## src/rtl/io_pkg.sv

```systemverilog
// Shared definitions for the IO memory arbiter: FSM encoding, memory size and
// the legal-access check used at grant time.
package io_pkg;

  typedef enum logic [1:0] {
    IDLE   = 2'd0,
    ACCESS = 2'd1,
    DONE   = 2'd2
  } state_t;

  localparam int IO_MEM_BYTES = 4096;

  // Done in 33 bits so an address near 2^32 cannot wrap into the legal range.
  function automatic logic addr_ok(input logic [31:0] addr, input int mem_bytes);
    logic [32:0] w_last;
    w_last = {1'b0, addr} + 33'd3;
    return (addr[1:0] == 2'b00) && (w_last < 33'(mem_bytes));
  endfunction

endpackage

```

## src/rtl/io_int_latch.sv

```systemverilog
// Device interrupt path: rising-edge detect on dev_int, sticky pending bit
// cleared by the CPU acknowledge, and a registered enable-gated intr.
module io_int_latch (
  input  logic clk,
  input  logic rst_n,
  input  logic dev_int,
  input  logic ie,
  input  logic int_ack,
  output logic intr
);

  logic r_dev_q;
  logic r_pend;
  logic r_intr;
  logic w_rise;

  assign w_rise = dev_int & ~r_dev_q;

  always_ff @(posedge clk or negedge rst_n) begin
    if (!rst_n) begin
      r_dev_q <= 1'b0;
      r_pend  <= 1'b0;
      r_intr  <= 1'b0;
    end else begin
      r_dev_q <= dev_int;
      // A new edge arriving with the acknowledge must not be lost.
      r_pend  <= w_rise | (r_pend & ~int_ack);
      r_intr  <= r_pend & ie;
    end
  end

  assign intr = r_intr;

endmodule

```

## src/rtl/io_mem_arbiter.sv

```systemverilog
// Round-robin arbiter between the CPU (port 0) and an IO device (port 1) in front
// of the single-port IO memory, plus the device interrupt latch.
module io_mem_arbiter
  import io_pkg::*;
#(
  parameter int MEM_BYTES = IO_MEM_BYTES,
  parameter int DATA_W    = 32
) (
  input  logic              clk,
  input  logic              rst_n,
  input  logic              req0,
  input  logic              req1,
  input  logic              wr0,
  input  logic              wr1,
  input  logic [31:0]       addr0,
  input  logic [31:0]       addr1,
  input  logic [DATA_W-1:0] wdata0,
  input  logic [DATA_W-1:0] wdata1,
  output logic              ack0,
  output logic              ack1,
  output logic              err0,
  output logic              err1,
  output logic [DATA_W-1:0] rdata,
  output logic              dm_cs,
  output logic              dm_wr,
  output logic              dm_rd,
  output logic [31:0]       mem_addr,
  output logic [DATA_W-1:0] mem_din,
  input  logic [DATA_W-1:0] mem_dout,
  input  logic              dev_int,
  input  logic              ie,
  input  logic              int_ack,
  output logic              intr
);

  state_t            r_state;
  state_t            w_state_nxt;
  logic              r_gnt;
  logic              r_last;
  logic              r_wr;
  logic              r_err;
  logic [31:0]       r_addr;
  logic [DATA_W-1:0] r_wdata;
  logic [DATA_W-1:0] r_rdata;

  logic              w_any;
  logic              w_sel;
  logic [31:0]       w_addr;
  logic              w_ok;

  assign w_any  = req0 | req1;
  // On contention the port that did not win last time goes next.
  assign w_sel  = (req0 & req1) ? ~r_last : req1;
  assign w_addr = w_sel ? addr1 : addr0;
  assign w_ok   = addr_ok(w_addr, MEM_BYTES);

  always_ff @(posedge clk or negedge rst_n) begin
    if (!rst_n) r_state <= IDLE;
    else        r_state <= w_state_nxt;
  end

  always_comb begin
    w_state_nxt = r_state;
    dm_cs       = 1'b0;
    dm_wr       = 1'b0;
    dm_rd       = 1'b0;
    ack0        = 1'b0;
    ack1        = 1'b0;
    err0        = 1'b0;
    err1        = 1'b0;
    case (r_state)
      IDLE: begin
        if (w_any) w_state_nxt = w_ok ? ACCESS : DONE;
      end
      ACCESS: begin
        dm_cs       = 1'b1;
        dm_wr       = r_wr;
        dm_rd       = ~r_wr;
        w_state_nxt = DONE;
      end
      DONE: begin
        ack0        = ~r_gnt;
        ack1        = r_gnt;
        err0        = ~r_gnt & r_err;
        err1        = r_gnt & r_err;
        w_state_nxt = IDLE;
      end
      default: w_state_nxt = IDLE;
    endcase
  end

  always_ff @(posedge clk or negedge rst_n) begin
    if (!rst_n) begin
      r_gnt   <= 1'b0;
      r_last  <= 1'b1;
      r_wr    <= 1'b0;
      r_err   <= 1'b0;
      r_addr  <= '0;
      r_wdata <= '0;
      r_rdata <= '0;
    end else begin
      if (r_state == IDLE && w_any) begin
        r_gnt   <= w_sel;
        r_wr    <= w_sel ? wr1 : wr0;
        r_addr  <= w_addr;
        r_wdata <= w_sel ? wdata1 : wdata0;
        r_err   <= ~w_ok;
        r_rdata <= '0;
      end
      if (r_state == ACCESS && !r_wr) r_rdata <= mem_dout;
      if (r_state == DONE)            r_last  <= r_gnt;
    end
  end

  assign rdata    = r_rdata;
  assign mem_addr = r_addr;
  assign mem_din  = r_wdata;

  io_int_latch u_int (
    .clk     (clk),
    .rst_n   (rst_n),
    .dev_int (dev_int),
    .ie      (ie),
    .int_ack (int_ack),
    .intr    (intr)
  );

endmodule

```

## config.mk

```make
export PLATFORM = asap7
export DESIGN_NAME = io_mem_arbiter
export DESIGN_NICKNAME = d
export VERILOG_FILES = /design/src/rtl/io_pkg.sv /design/src/rtl/io_int_latch.sv /design/src/rtl/io_mem_arbiter.sv
export SDC_FILE = /design/constraint.sdc
export NUM_CORES = 1
export LEC_CHECK = 0
export BUFFER_PORTS_ARGS = -buffer_cell BUFx4_ASAP7_75t_R
export CORE_MARGIN = 2
export CORE_UTILIZATION = 52
export CORNER = TC
export CTS_CLUSTER_SIZE = 25
export DETAILED_ROUTE_END_ITERATION = 6
export GPL_ROUTABILITY_DRIVEN = 0
export PLACE_DENSITY = 0.83
export REMOVE_ABC_BUFFERS = 1
export SLEW_MARGIN = 20
export SYNTH_ARGS = -nofsm -noshare
export SYNTH_HDL_FRONTEND = slang
export SYNTH_SLANG_ARGS = --single-unit
```

## constraint.sdc

```tcl
# times in ps, capacitances in fF
create_clock -name clk -period 490 [get_ports clk]
set_clock_uncertainty 5 [all_clocks]
set_input_delay 24.5 -clock clk [delete_from_list [all_inputs] [get_ports clk]]
set_output_delay 24.5 -clock clk [all_outputs]
set_load 0.5 [all_outputs]
```

==> results.txt, run 1 <==
----------------------------------------------------
[Detailed routing]
  Initial detailed-routing violation count ... 261
  Drt pass-1 iters ... 4
  Vias per cell ... 6.75
  Vias post-DR ... 9062
  Antenna viol nets, final ... 0
  Routed length per instance ... 2.21 µm
  Final routed DRC violation total ... 0
  Total length of routed wires ... 2.96 mm

[Worst setup path]
  Max Fanout on Critical Path ... 34
  Required time at the endpoint of the critical path ... 536 ps
  Kind of end point of the critical path ... flop
  Arrival @ worst endpoint ... 496 ps
  Kind of cell adding the most delay to the critical path ... simple AND/OR/NAND/NOR gates
  Type of the setup path with the least slack ... reg2reg
  Critical Path Source Type ... flop
  Cell occurring most often along the worst timing path ... AND4x1_ASAP7_75t_R
  Cell with the largest stage delay on the worst path ... DFFASRHQNx1_ASAP7_75t_R
  Delay of the slowest cell on the worst path ... 72 ps
  Cell Chain, Critical Path ... OAI21x1 > BUFx10 > AO21x2 > AND4x1 > AND4x1 > XNOR2x1 > AND4x1 > AND4x2 > AND2x4
  Buffers & Inverters on Critical Path ... 1

[Job]
  Max-capacitance violation count ... 0

[Floorplanning]
  Die boundary width ... 17.6 µm
  Area inside the core boundary ... 179 µm²
  Num rows ... 49
  Die Ht ... 17.6 µm
  Starting Density ... 0.536
  Area of the die ... 309 µm²
  Boundary pin count ... 273

[Layout]
  Net count reported at finish ... 1409
  Fraction of final layout cells with drive strength greater than 1 ... 0.490
  Antenna diodes ... 0
  Layout-stage area growth over the synthesis result ... 46.7%
  Utilization after layout ... 0.787
  Final standard cell count with taps included and fillers excluded ... 1342
  Post-Layout Inst Area ... 141 µm²
  Filler Cells Inserted ... 876

[Global route]
  Wire length of the first global-routing pass ... 4.48 mm
  Largest net degree at the start of global routing ... 77
  Via count of the first global-routing pass ... 8476
  Overflow after GRT ... 0
  Overall track demand over capacity in global routing ... 0.114

[Placed design]
  Worst slack after detailed placement ... 46.2 ps
  Number of placed instances, taps included ... 1182
  Instance area at placement ... 128 µm²
  Count of input and output buffers ... 272
  HPWL after detailed placement ... 2.14 mm

[Synth]
  Sequential area share after synthesis ... 0.416
  Syn Area/Cell ... 0.128 µm²
  Count of state elements after synthesis ... 105
  Synth area leader ... DFFASRHQNx1_ASAP7_75t_R
  Top-area cell type share of the netlist area ... 0.416
  Mapped Cells ... 748
  Biggest area contributors in the synthesized netlist ... DFFASRHQNx1_ASAP7_75t_R (42%), AO21x1_ASAP7_75t_R (7.5%), OA211x2_ASAP7_75t_R (7.4%)
  Post-synthesis instance area ... 95.8 µm²
  Synthesis Warnings ... 1
  Number of distinct standard cells referenced by the synthesized netlist ... 37

[Timing]
  Final number of hold-violating endpoints ... 0
  Tmin final ... 450 ps
  Headroom to the max-slew limit ... 0.242
  Setup Viol. Count Final ... 0
  Top achievable clock speed ... 2220 MHz
  Count of final max-slew check failures ... 0
  Transition time at the pin with the least slew margin ... 243 ps
  Unrepaired setup endpoints after global routing ... no
  Share of the clock period used by the worst path ... 0.919
  Worst-case setup margin in the final layout ... 39.5 ps

[Pwr]
  Total power ... 733 µW
  Total power density per cell area ... 5220 nW/µm²
  Leak Pwr ... 115 nW
  Worst VDD drop ... 0.00179 V

[Clock network]
  Cts bufs inserted ... 9
  Root Buffer ... BUFx4_ASAP7_75t_R
  Source-to-sink clock delay at the later pin of the worst-skew pair ... 67 ps
  Number of levels in the clock H-tree ... 3
  Post-cts resize count ... 0
  Clock tree from TritonCTS ... done
  CTS max path bufs ... 2
  Count of clock tree sinks ... 105
  Clock transition at the register clock pins on the worst setup and hold paths after CTS ... 33 ps

[Outcome]
  Status ... finished, final reports clean

[Worst hold path]
  Worst hold-check path type ... in2async

----------------------------------------------------
## synthesized netlist by cell type
| cell type | number |
|---|---|
| OA21x2_ASAP7_75t_R | 35 |
| OR2x2_ASAP7_75t_R | 3 |
| TIEHIx1_ASAP7_75t_R | 1 |
| INVx4_ASAP7_75t_R | 1 |
| BUFx3_ASAP7_75t_R | 2 |
| XNOR2x1_ASAP7_75t_R | 2 |
| OAI21x1_ASAP7_75t_R | 6 |
| AO32x1_ASAP7_75t_R | 1 |
| XNOR2x2_ASAP7_75t_R | 6 |
| AO21x2_ASAP7_75t_R | 4 |
| OR5x1_ASAP7_75t_R | 2 |
| BUFx6f_ASAP7_75t_R | 1 |
| OA211x2_ASAP7_75t_R | 61 |
| AND2x2_ASAP7_75t_R | 50 |
| AOI21x1_ASAP7_75t_R | 47 |
| OR4x1_ASAP7_75t_R | 2 |
| AND3x1_ASAP7_75t_R | 50 |
| AND4x1_ASAP7_75t_R | 19 |
| NAND3x1_ASAP7_75t_R | 1 |
| AND5x1_ASAP7_75t_R | 3 |
| BUFx12f_ASAP7_75t_R | 2 |
| AOI211x1_ASAP7_75t_R | 1 |
| AO22x1_ASAP7_75t_R | 1 |
| OR3x1_ASAP7_75t_R | 14 |
| DFFASRHQNx1_ASAP7_75t_R | 105 |
| NOR2x1_ASAP7_75t_R | 4 |
| AND2x4_ASAP7_75t_R | 1 |
| AOI22x1_ASAP7_75t_R | 2 |
| AO31x2_ASAP7_75t_R | 1 |
| AND5x2_ASAP7_75t_R | 2 |
| AO21x1_ASAP7_75t_R | 82 |
| AO211x2_ASAP7_75t_R | 1 |
| AND4x2_ASAP7_75t_R | 2 |
| NOR2x2_ASAP7_75t_R | 1 |
| INVx1_ASAP7_75t_R | 141 |
| NAND2x1_ASAP7_75t_R | 46 |
| BUFx2_ASAP7_75t_R | 45 |
## worst min-delay path, delay by kind of cell
kind	cells	cell delay, ps
buffers and inverters	3	92
## per-layer routing
metal / vias up / global-route usage / wire (µm)
M1: 3371 / - / -
M6: 0 / 0 / 0
M7: - / 0 / 0
M3: 824 / 0.223 / 1360
M5: 0 / 0.0426 / 185
M2: 4708 / 0.225 / 899
M4: 159 / 0.0698 / 513
## sequential cells by signal (all words and copies together), names as in the netlist
register and count:
mem_din 32, mem_addr 32, r_wr 1, u_int.r_pend 1, u_int.r_dev_q 1, r_state 2, r_err 1, r_last 1
u_int.intr 1, rdata 32, r_gnt 1
## layout make-up
type	count	area, µm²	area share
clock buffers	11	1.27	0.00902
tie cells	105	4.59	0.0327
multi-input cells	450	45.5	0.324
repair buffers	427	39.4	0.280
flip-flops and latches	105	39.8	0.283
well taps	98	2.86	0.0203
clock inverters	4	0.846	0.00602
inverters	142	6.25	0.0445
## power breakdown
group / internal [mW] / switching [mW] / leakage (nW)
Combinational: 0.185 / 0.137 / 94.6
Sequential: 0.248 / 0.0221 / 17.9
Clock: 0.0527 / 0.0887 / 2.07
Total: 0.485 / 0.248 / 115
## placed cells by master (no fill, tap or decap), types with 6 or more instances in the layout
| cell | count |
|---|---|
| OAI21x1_ASAP7_75t_R | 6 |
| TIEHIx1_ASAP7_75t_R | 105 |
| INVx1_ASAP7_75t_R | 141 |
| BUFx2_ASAP7_75t_R | 145 |
| XNOR2x2_ASAP7_75t_R | 6 |
| OA21x2_ASAP7_75t_R | 35 |
| AND3x1_ASAP7_75t_R | 50 |
| AND2x2_ASAP7_75t_R | 50 |
| BUFx4_ASAP7_75t_R | 281 |
| OR3x1_ASAP7_75t_R | 14 |
| NAND2x1_ASAP7_75t_R | 46 |
| AOI21x1_ASAP7_75t_R | 47 |
| AO21x1_ASAP7_75t_R | 82 |
| AND4x1_ASAP7_75t_R | 19 |
| BUFx3_ASAP7_75t_R | 8 |
| OA211x2_ASAP7_75t_R | 61 |
| DFFASRHQNx1_ASAP7_75t_R | 105 |
## final timing paths
kind | cells after the start | endpoint | from | slack [ps]
max | 9 | r_state[0] | r_last | 40
min | 3 | rdata[18] | rst_n | 2
max reg2reg | 9 | r_state[0] | r_last | 40
min reg2reg | 1 | mem_din[3] | mem_din[3] | 50
max in group asynchronous | 4 | mem_addr[19] | rst_n | 348
min in group clk | 3 | mem_addr[29] | addr0[29] | 6
## per-stage QoR
step / TNS (ps) / hold WS (ps)
after floorplan: -10890 / -7.17
after global placement: 0 / 32.9
after detailed placement: 0 / 33.1
after CTS: 0 / 3.98
after global routing: 0 / 1.79
final: 0 / 2.42
## cells by family (layout without fill, tap and decap cells)
| group | Yosys count | in the layout | synth area share |
|---|---|---|---|
| AOI/OAI and AO/OA | 242 | 242 | 0.268 |
| xor gates and xnor gates | 8 | 8 | 0.0137 |
| buffers and inverters | 192 | 584 | 0.108 |
| DFF | 105 | 105 | 0.416 |
| other | 1 | 105 | 0.000457 |
| and+or+nand+nor | 200 | 200 | 0.194 |
## repair_timing
action / 4_1_cts / 5_1_grt
hold buffers: 145 / 0
setup buffers: 0 / 0
hold endpoints to repair: 145 / 0
Power figures use the tool's default switching activity.
==> run 2, diff against run 1 <==
--- a/config.mk
+++ b/config.mk
@@ -12,6 +12,7 @@
 export CTS_CLUSTER_SIZE = 25
 export DETAILED_ROUTE_END_ITERATION = 6
 export GPL_ROUTABILITY_DRIVEN = 0
+export MAX_ROUTING_LAYER = M5
 export PLACE_DENSITY = 0.83
 export REMOVE_ABC_BUFFERS = 1
 export SLEW_MARGIN = 20
==> results.txt, run 2 (synthesized netlist as in run 1, its figures left out) <==
----------------------------------------------------
[Outcome]
  Status ... finished with violations
  Violations in the final reports ... hold timing

[Worst setup path]
  Critical Path Source Type ... flop
  End of the worst register-to-register path ... r_state[0]
  Type of the setup path with the least slack ... reg2reg
  Cell Chain, Critical Path ... OAI21x1 > BUFx10 > AO21x2 > AND4x1 > AND4x1 > XNOR2x1 > AND4x1 > AND4x2 > AND2x4
  RR Startpoint ... r_last
  Arrival @ worst endpoint ... 497 ps (about the same)
  Cell occurring most often along the worst timing path ... AND4x1_ASAP7_75t_R
  Kind of end point of the critical path ... flop
  Register-to-Register Setup Slack ... 40 ps (about the same)
  Cell with the largest stage delay on the worst path ... DFFASRHQNx1_ASAP7_75t_R
  Max Fanout on Critical Path ... 34 (unchanged)
  Required time at the endpoint of the critical path ... 537 ps (about the same)
  Worst-case reg-to-reg path depth ... 9 (unchanged)
  Delay of the slowest cell on the worst path ... 72 ps (about the same)

[Detailed routing]
  Antenna viol nets, final ... 0 (unchanged)
  Vias per cell ... 6.67 (-1.2%)
  Routed length on M2 ... 922 µm (+2.6%)
  Final routed DRC violation total ... 0 (unchanged)
  Vias post-DR ... 8976 (-0.95%)
  Initial detailed-routing violation count ... 257 (-1.5%)
  M3 wire length ... 1.30 mm (-4.3%)
  Total length of routed wires ... 2.92 mm (-1.4%)
  Top sig layer ... M5
  M4 routed WL ... 496 µm (-3.3%)
  Drt pass-1 iters ... 4 (unchanged)
  Routed length per instance ... 2.17 µm (-1.6%)

[Global route]
  Via count of the first global-routing pass ... 8354 (-1.4%)
  Largest net degree at the start of global routing ... 77 (unchanged)
  Overflow after GRT ... 0 (unchanged)
  Wire length of the first global-routing pass ... 4.43 mm (-1.0%)
  Overall track demand over capacity in global routing ... 0.147 (+0.0335)

[Floorplanning]
  Boundary pin count ... 273 (unchanged)
  Starting Density ... 0.536 (unchanged)
  Num rows ... 49 (unchanged)
  Area of the die ... 309 µm² (unchanged)
  Area inside the core boundary ... 179 µm² (unchanged)
  Die Ht ... 17.6 µm (unchanged)
  Die boundary width ... 17.6 µm (unchanged)

[Job]
  Max-capacitance violation count ... 0 (unchanged)

[Layout]
  Net count reported at finish ... 1411 (+0.14%)
  Layout-stage area growth over the synthesis result ... 47.3%
  Post-Layout Inst Area ... 141 µm² (+0.37%)
  Fraction of final layout cells with drive strength greater than 1 ... 0.492 (+0.00123)
  Top library cells by usage in the layout, fill and taps aside ... BUFx4_ASAP7_75t_R (281), BUFx2_ASAP7_75t_R (147), INVx1_ASAP7_75t_R (141)
  Most frequent standard cell in the layout excluding fill and tap cells ... BUFx4_ASAP7_75t_R
  Antenna diodes ... 0 (unchanged)

[Timing]
  Headroom to the max-slew limit ... 0.191 (-0.0514)
  Setup Viol. Count Final ... 0 (unchanged)
  Worst Hold Margin ... -0.484 ps (-2.90 ps)
  Tmin final ... 450 ps (-0.0237 ps)
  Transition time at the pin with the least slew margin ... 259 ps (+16.4 ps)
  Worst-case setup margin in the final layout ... 39.6 ps (+0.0237 ps)
  Top achievable clock speed ... 2220 MHz (about the same)
  Share of the clock period used by the worst path ... 0.919 (about the same)
  Count of final max-slew check failures ... 0 (unchanged)
  Unrepaired setup endpoints after global routing ... no
  Final number of hold-violating endpoints ... 1 (+1)

[Worst hold path]
  Worst hold-check path type ... in2async

[Clock network]
  Source-to-sink clock delay at the later pin of the worst-skew pair ... 68 ps (about the same)
  Root Buffer ... BUFx4_ASAP7_75t_R
  Clock transition at the register clock pins on the worst setup and hold paths after CTS ... 35 ps (+2 ps)
  Cts bufs inserted ... 9 (unchanged)
  CTS max path bufs ... 2 (unchanged)
  Number of levels in the clock H-tree ... 3 (unchanged)
  Clock tree from TritonCTS ... done
  Count of clock tree sinks ... 105 (unchanged)

[Placed design]
  Instance area at placement ... 128 µm² (unchanged)
  HPWL after detailed placement ... 2.14 mm (-0.31%)
  Count of input and output buffers ... 272 (unchanged)
  Worst slack after detailed placement ... 46.1 ps (-0.150 ps)

[Pwr]
  Worst VDD drop ... 0.00269 V (+51%)
  Leak Pwr ... 115 nW (+0.39%)
  Total power density per cell area ... 5260 nW/µm² (+0.75%)

----------------------------------------------------
-- run 2: worst max-delay path by stage --
stage,slack [ps],from,endpoint
final,40,r_last,r_state[0]
after global routing,32,r_last,r_state[0]
after CTS,45,r_last,r_state[0]
after detailed placement,46,req0,r_state[0]
after global placement,52,req0,r_state[0]
after floorplan,-334,r_last,r_state[0]
-- run 2: stage by stage --
| stage | std cells | utilization | hold slack (ps) | TNS (ps) | power [mW] |
|---|---|---|---|---|---|
| 2_1_floorplan | 802 | - | -7.17 | -10890 | 0.437 |
| 3_3_place_gp | 1182 | 0.716 | 33.0 | 0 | 0.569 |
| 3_5_place_dp | 1182 | 0.716 | 33.0 | 0 | 0.571 |
| 4_1_cts | 1343 | 0.789 | 0.107 | 0 | 0.742 |
| 5_1_grt | 1345 | 0.790 | 1.32 | 0 | 0.768 |
| 6_report | 1345 | 0.790 | -0.484 | 0 | 0.742 |
-- run 2: repair_timing --
| action | CTS | global route |
|---|---|---|
| gates resized for setup | 0 | 0 |
| endpoints found under the hold margin | 149 | 2 |
| hold buffers | 145 | 2 |
| setup buffers | 0 | 0 |
| endpoints found under the setup margin | 0 | 0 |
-- run 2: final cells by class --
class / instances / area, µm²
well taps: 98 / 2.86
inverters: 142 / 6.25
clock inverters: 6 / 1.40
fillers: 819 / 37.5
tie cells: 105 / 4.59
repair buffers: 429 / 39.5
flip-flops and latches: 105 / 39.8
multi-input cells: 450 / 45.5
clock buffers: 10 / 1.09
-- run 2: layer usage --
metal / vias up / GRT usage
M7: - / -
M2: 4688 / 0.231
M6: 0 / -
M1: 3376 / -
M3: 764 / 0.213
M4: 148 / 0.0667
M5: 0 / 0.0473
-- run 2: critical path: cells and delay by family (launching register included) --
family	cells	cell delay, ps
compound gates	2	93
buf+inv	1	49
simple gates	5	183
xor+xnor	1	23
flops	1	72
-- run 2: power breakdown --
group	internal [mW]	total, mW	switching, mW
registers	0.248	0.270	0.0220
logic	0.185	0.322	0.137
clock network	0.0511	0.150	0.0989
==> run 3, diff against run 2 <==
--- a/config.mk
+++ b/config.mk
@@ -5,15 +5,15 @@
 export SDC_FILE = /design/constraint.sdc
 export NUM_CORES = 1
 export LEC_CHECK = 0
-export BUFFER_PORTS_ARGS = -buffer_cell BUFx4_ASAP7_75t_R
 export CORE_MARGIN = 2
-export CORE_UTILIZATION = 52
+export CORE_UTILIZATION = 55
 export CORNER = TC
 export CTS_CLUSTER_SIZE = 25
 export DETAILED_ROUTE_END_ITERATION = 6
+export DONT_BUFFER_PORTS = 1
 export GPL_ROUTABILITY_DRIVEN = 0
 export MAX_ROUTING_LAYER = M5
-export PLACE_DENSITY = 0.83
+export PLACE_DENSITY = 0.73
 export REMOVE_ABC_BUFFERS = 1
 export SLEW_MARGIN = 20
 export SYNTH_ARGS = -nofsm -noshare
==> results.txt, run 3 (synthesized netlist as in run 1, its figures left out) <==
----------------------------------------------------
[Worst setup path]
  Worst-case reg-to-reg path depth ... 9 (unchanged)
  Delay of the slowest cell on the worst path ... 69 ps (-3 ps)
  Critical Path Source Type ... flop
  Arrival @ worst endpoint ... 491 ps (-6 ps)
  Type of the setup path with the least slack ... reg2reg
  RR Startpoint ... r_last
  Max Fanout on Critical Path ... 13 (-62%)
  Cell with the largest stage delay on the worst path ... DFFASRHQNx1_ASAP7_75t_R
  Origin of the worst setup path ... r_last
  End of the worst register-to-register path ... r_state[0]
  Cell Chain, Critical Path ... OAI21x1 > BUFx3 > AO21x1 > AND4x1 > AND4x1 > XNOR2x1 > AND4x1 > AND4x2 > AND2x4
  Register-to-Register Setup Slack ... 45 ps (+5 ps)
  Worst setup path end ... r_state[0]
  Kind of end point of the critical path ... flop
  Cell occurring most often along the worst timing path ... AND4x1_ASAP7_75t_R
  Required time at the endpoint of the critical path ... 536 ps (about the same)

[Pwr]
  Leak Pwr ... 95.4 nW (-17%)
  Total power ... 693 µW (-6.6%)
  Total power density per cell area ... 5390 nW/µm² (+2.5%)
  Worst VDD drop ... 0.00197 V (-27%)

[Clock network]
  Root Buffer ... BUFx4_ASAP7_75t_R
  Cts bufs inserted ... 9 (unchanged)
  CTS max path bufs ... 2 (unchanged)
  Setup Fix Bufs, Post-CTS ... 0 (unchanged)
  Clock transition at the register clock pins on the worst setup and hold paths after CTS ... 32 ps (-3 ps)
  Source-to-sink clock delay at the later pin of the worst-skew pair ... 68 ps (about the same)
  CTS Hold Buffers Added ... 187 (+29%)
  Count of clock tree sinks ... 105 (unchanged)
  Clock tree from TritonCTS ... done
  Number of levels in the clock H-tree ... 3 (unchanged)

[Floorplanning]
  Area inside the core boundary ... 170 µm² (-4.8%)
  Starting Density ... 0.563 (+0.0269)
  Num rows ... 48 (-2.0%)
  Die boundary width ... 17.2 µm (-2.1%)
  Boundary pin count ... 273 (unchanged)
  Area of the die ... 296 µm² (-4.2%)
  Die Ht ... 17.2 µm (-2.1%)

[Global route]
  Wire length of the first global-routing pass ... 4.12 mm (-7.0%)
  Largest net degree at the start of global routing ... 105 (+36%)
  Overall track demand over capacity in global routing ... 0.141 (-0.00659)
  Via count of the first global-routing pass ... 7624 (-8.7%)
  Overflow after GRT ... 0 (unchanged)

[Detailed routing]
  Initial detailed-routing violation count ... 315 (+23%)
  Final routed DRC violation total ... 0 (unchanged)
  Routed length per instance ... 2.48 µm (+14%)
  Vias post-DR ... 9215 (+2.7%)
  Vias per cell ... 7.20 (+7.9%)
  Total length of routed wires ... 3.17 mm (+8.5%)
  Antenna viol nets, final ... 0 (unchanged)
  Drt pass-1 iters ... 4 (unchanged)

[Timing]
  Tmin final ... 445 ps (-5.25 ps)
  Share of the clock period used by the worst path ... 0.909 (-0.0107)
  Setup TNS Final ... 0 ps (unchanged)
  Count of final max-slew check failures ... 0 (unchanged)
  Unrepaired setup endpoints after global routing ... no
  Final number of hold-violating endpoints ... 0 (-1)
  Top achievable clock speed ... 2250 MHz (+1.2%)
  Setup Viol. Count Final ... 0 (unchanged)
  Headroom to the max-slew limit ... 0.240 (+0.0493)
  Transition time at the pin with the least slew margin ... 243 ps (-15.8 ps)

[Job]
  Max-capacitance violation count ... 0 (unchanged)

[Layout]
  Most frequent standard cell in the layout excluding fill and tap cells ... BUFx2_ASAP7_75t_R
  Antenna diodes ... 0 (unchanged)
  Top library cells by usage in the layout, fill and taps aside ... BUFx2_ASAP7_75t_R (354), INVx1_ASAP7_75t_R (141), DFFASRHQNx1_ASAP7_75t_R (105), TIEHIx1_ASAP7_75t_R (105), AO21x1_ASAP7_75t_R (82)
  Post-Layout Inst Area ... 129 µm² (-8.8%)
  Fraction of final layout cells with drive strength greater than 1 ... 0.465 (-0.0271)
  Net count reported at finish ... 1348 (-4.5%)
  Layout-stage area growth over the synthesis result ... 34.3%

[Placed design]
  Instance area at placement ... 100 µm² (-22%)
  Count of input and output buffers ... 0 (-100%)
  HPWL after detailed placement ... 1.99 mm (-7.1%)

[Worst hold path]
  Worst hold-check path type ... in2reg

[Outcome]
  Status ... finished, final reports clean

----------------------------------------------------
## run 3: cell types whose count changed in the layout (fill, tap and decap cells not counted), sizes merged
cell | before | now
BUF | 439 | 377
CKINVDC | 3 | 2
## run 3: worst min-delay path by stage
stage | from | end | slack (ps) | cells past startpoint
5_1_grt | wdata0[1] | mem_din[1] | -3 | 5
3_5_place_dp | rst_n | rdata[26] | 1 | 0
4_1_cts | dev_int | u_int.r_dev_q | -53 | 1
2_1_floorplan | rst_n | r_last | -7 | 0
6_report | wdata0[16] | mem_din[16] | 2 | 5
3_3_place_gp | rst_n | rdata[26] | 1 | 0
## run 3: power breakdown
| part | switching [mW] | total, mW | leakage (nW) | internal (mW) |
|---|---|---|---|---|
| Sequential | 0.0228 | 0.271 | 17.9 | 0.248 |
| Clock | 0.0960 | 0.155 | 2.52 | 0.0588 |
| Combinational | 0.132 | 0.267 | 75.0 | 0.135 |
## run 3: metal layers
layer / wire, µm / track usage / share of wire / vias up
M1: - / - / - / 3252
M2: 875 / 0.210 / 0.28 / 4773
M3: 1520 / 0.202 / 0.48 / 997
M4: 541 / 0.0675 / 0.17 / 193
M5: 234 / 0.0553 / 0.074 / 0
M6: 0 / - / 0 / 0
M7: 0 / - / 0 / -
## run 3: layout make-up
| cell class | count | area [µm²] |
|---|---|---|
| clock inverters | 5 | 1.05 |
| clock buffers | 11 | 1.33 |
| flip-flops and latches | 105 | 39.8 |
| well taps | 96 | 2.80 |
| multi-input cells | 450 | 45.5 |
| fillers | 737 | 41.4 |
| inverters | 142 | 6.25 |
| repair buffers | 366 | 27.3 |
| tie cells | 105 | 4.59 |
## run 3: metrics by stage
stage	setup slack, ps	utilization	instances	hold slack, ps
2_1_floorplan	-334	-	802	-7.17
3_3_place_gp	66.4	0.589	908	1.02
3_5_place_dp	55.8	0.589	908	1.03
4_1_cts	48.1	0.684	1111	-53.0
5_1_grt	35.7	0.756	1280	-3.01
6_report	44.8	0.756	1280	2.42
## run 3: worst max-delay path, delay by kind of cell, from the launching register on
kind	cells	cell delay, ps
XOR/XNOR	1	23
AO/OA/AOI/OAI	2	91
buffers and inverters	1	50
flip-flops	1	69
AND/OR/NAND/NOR	5	187
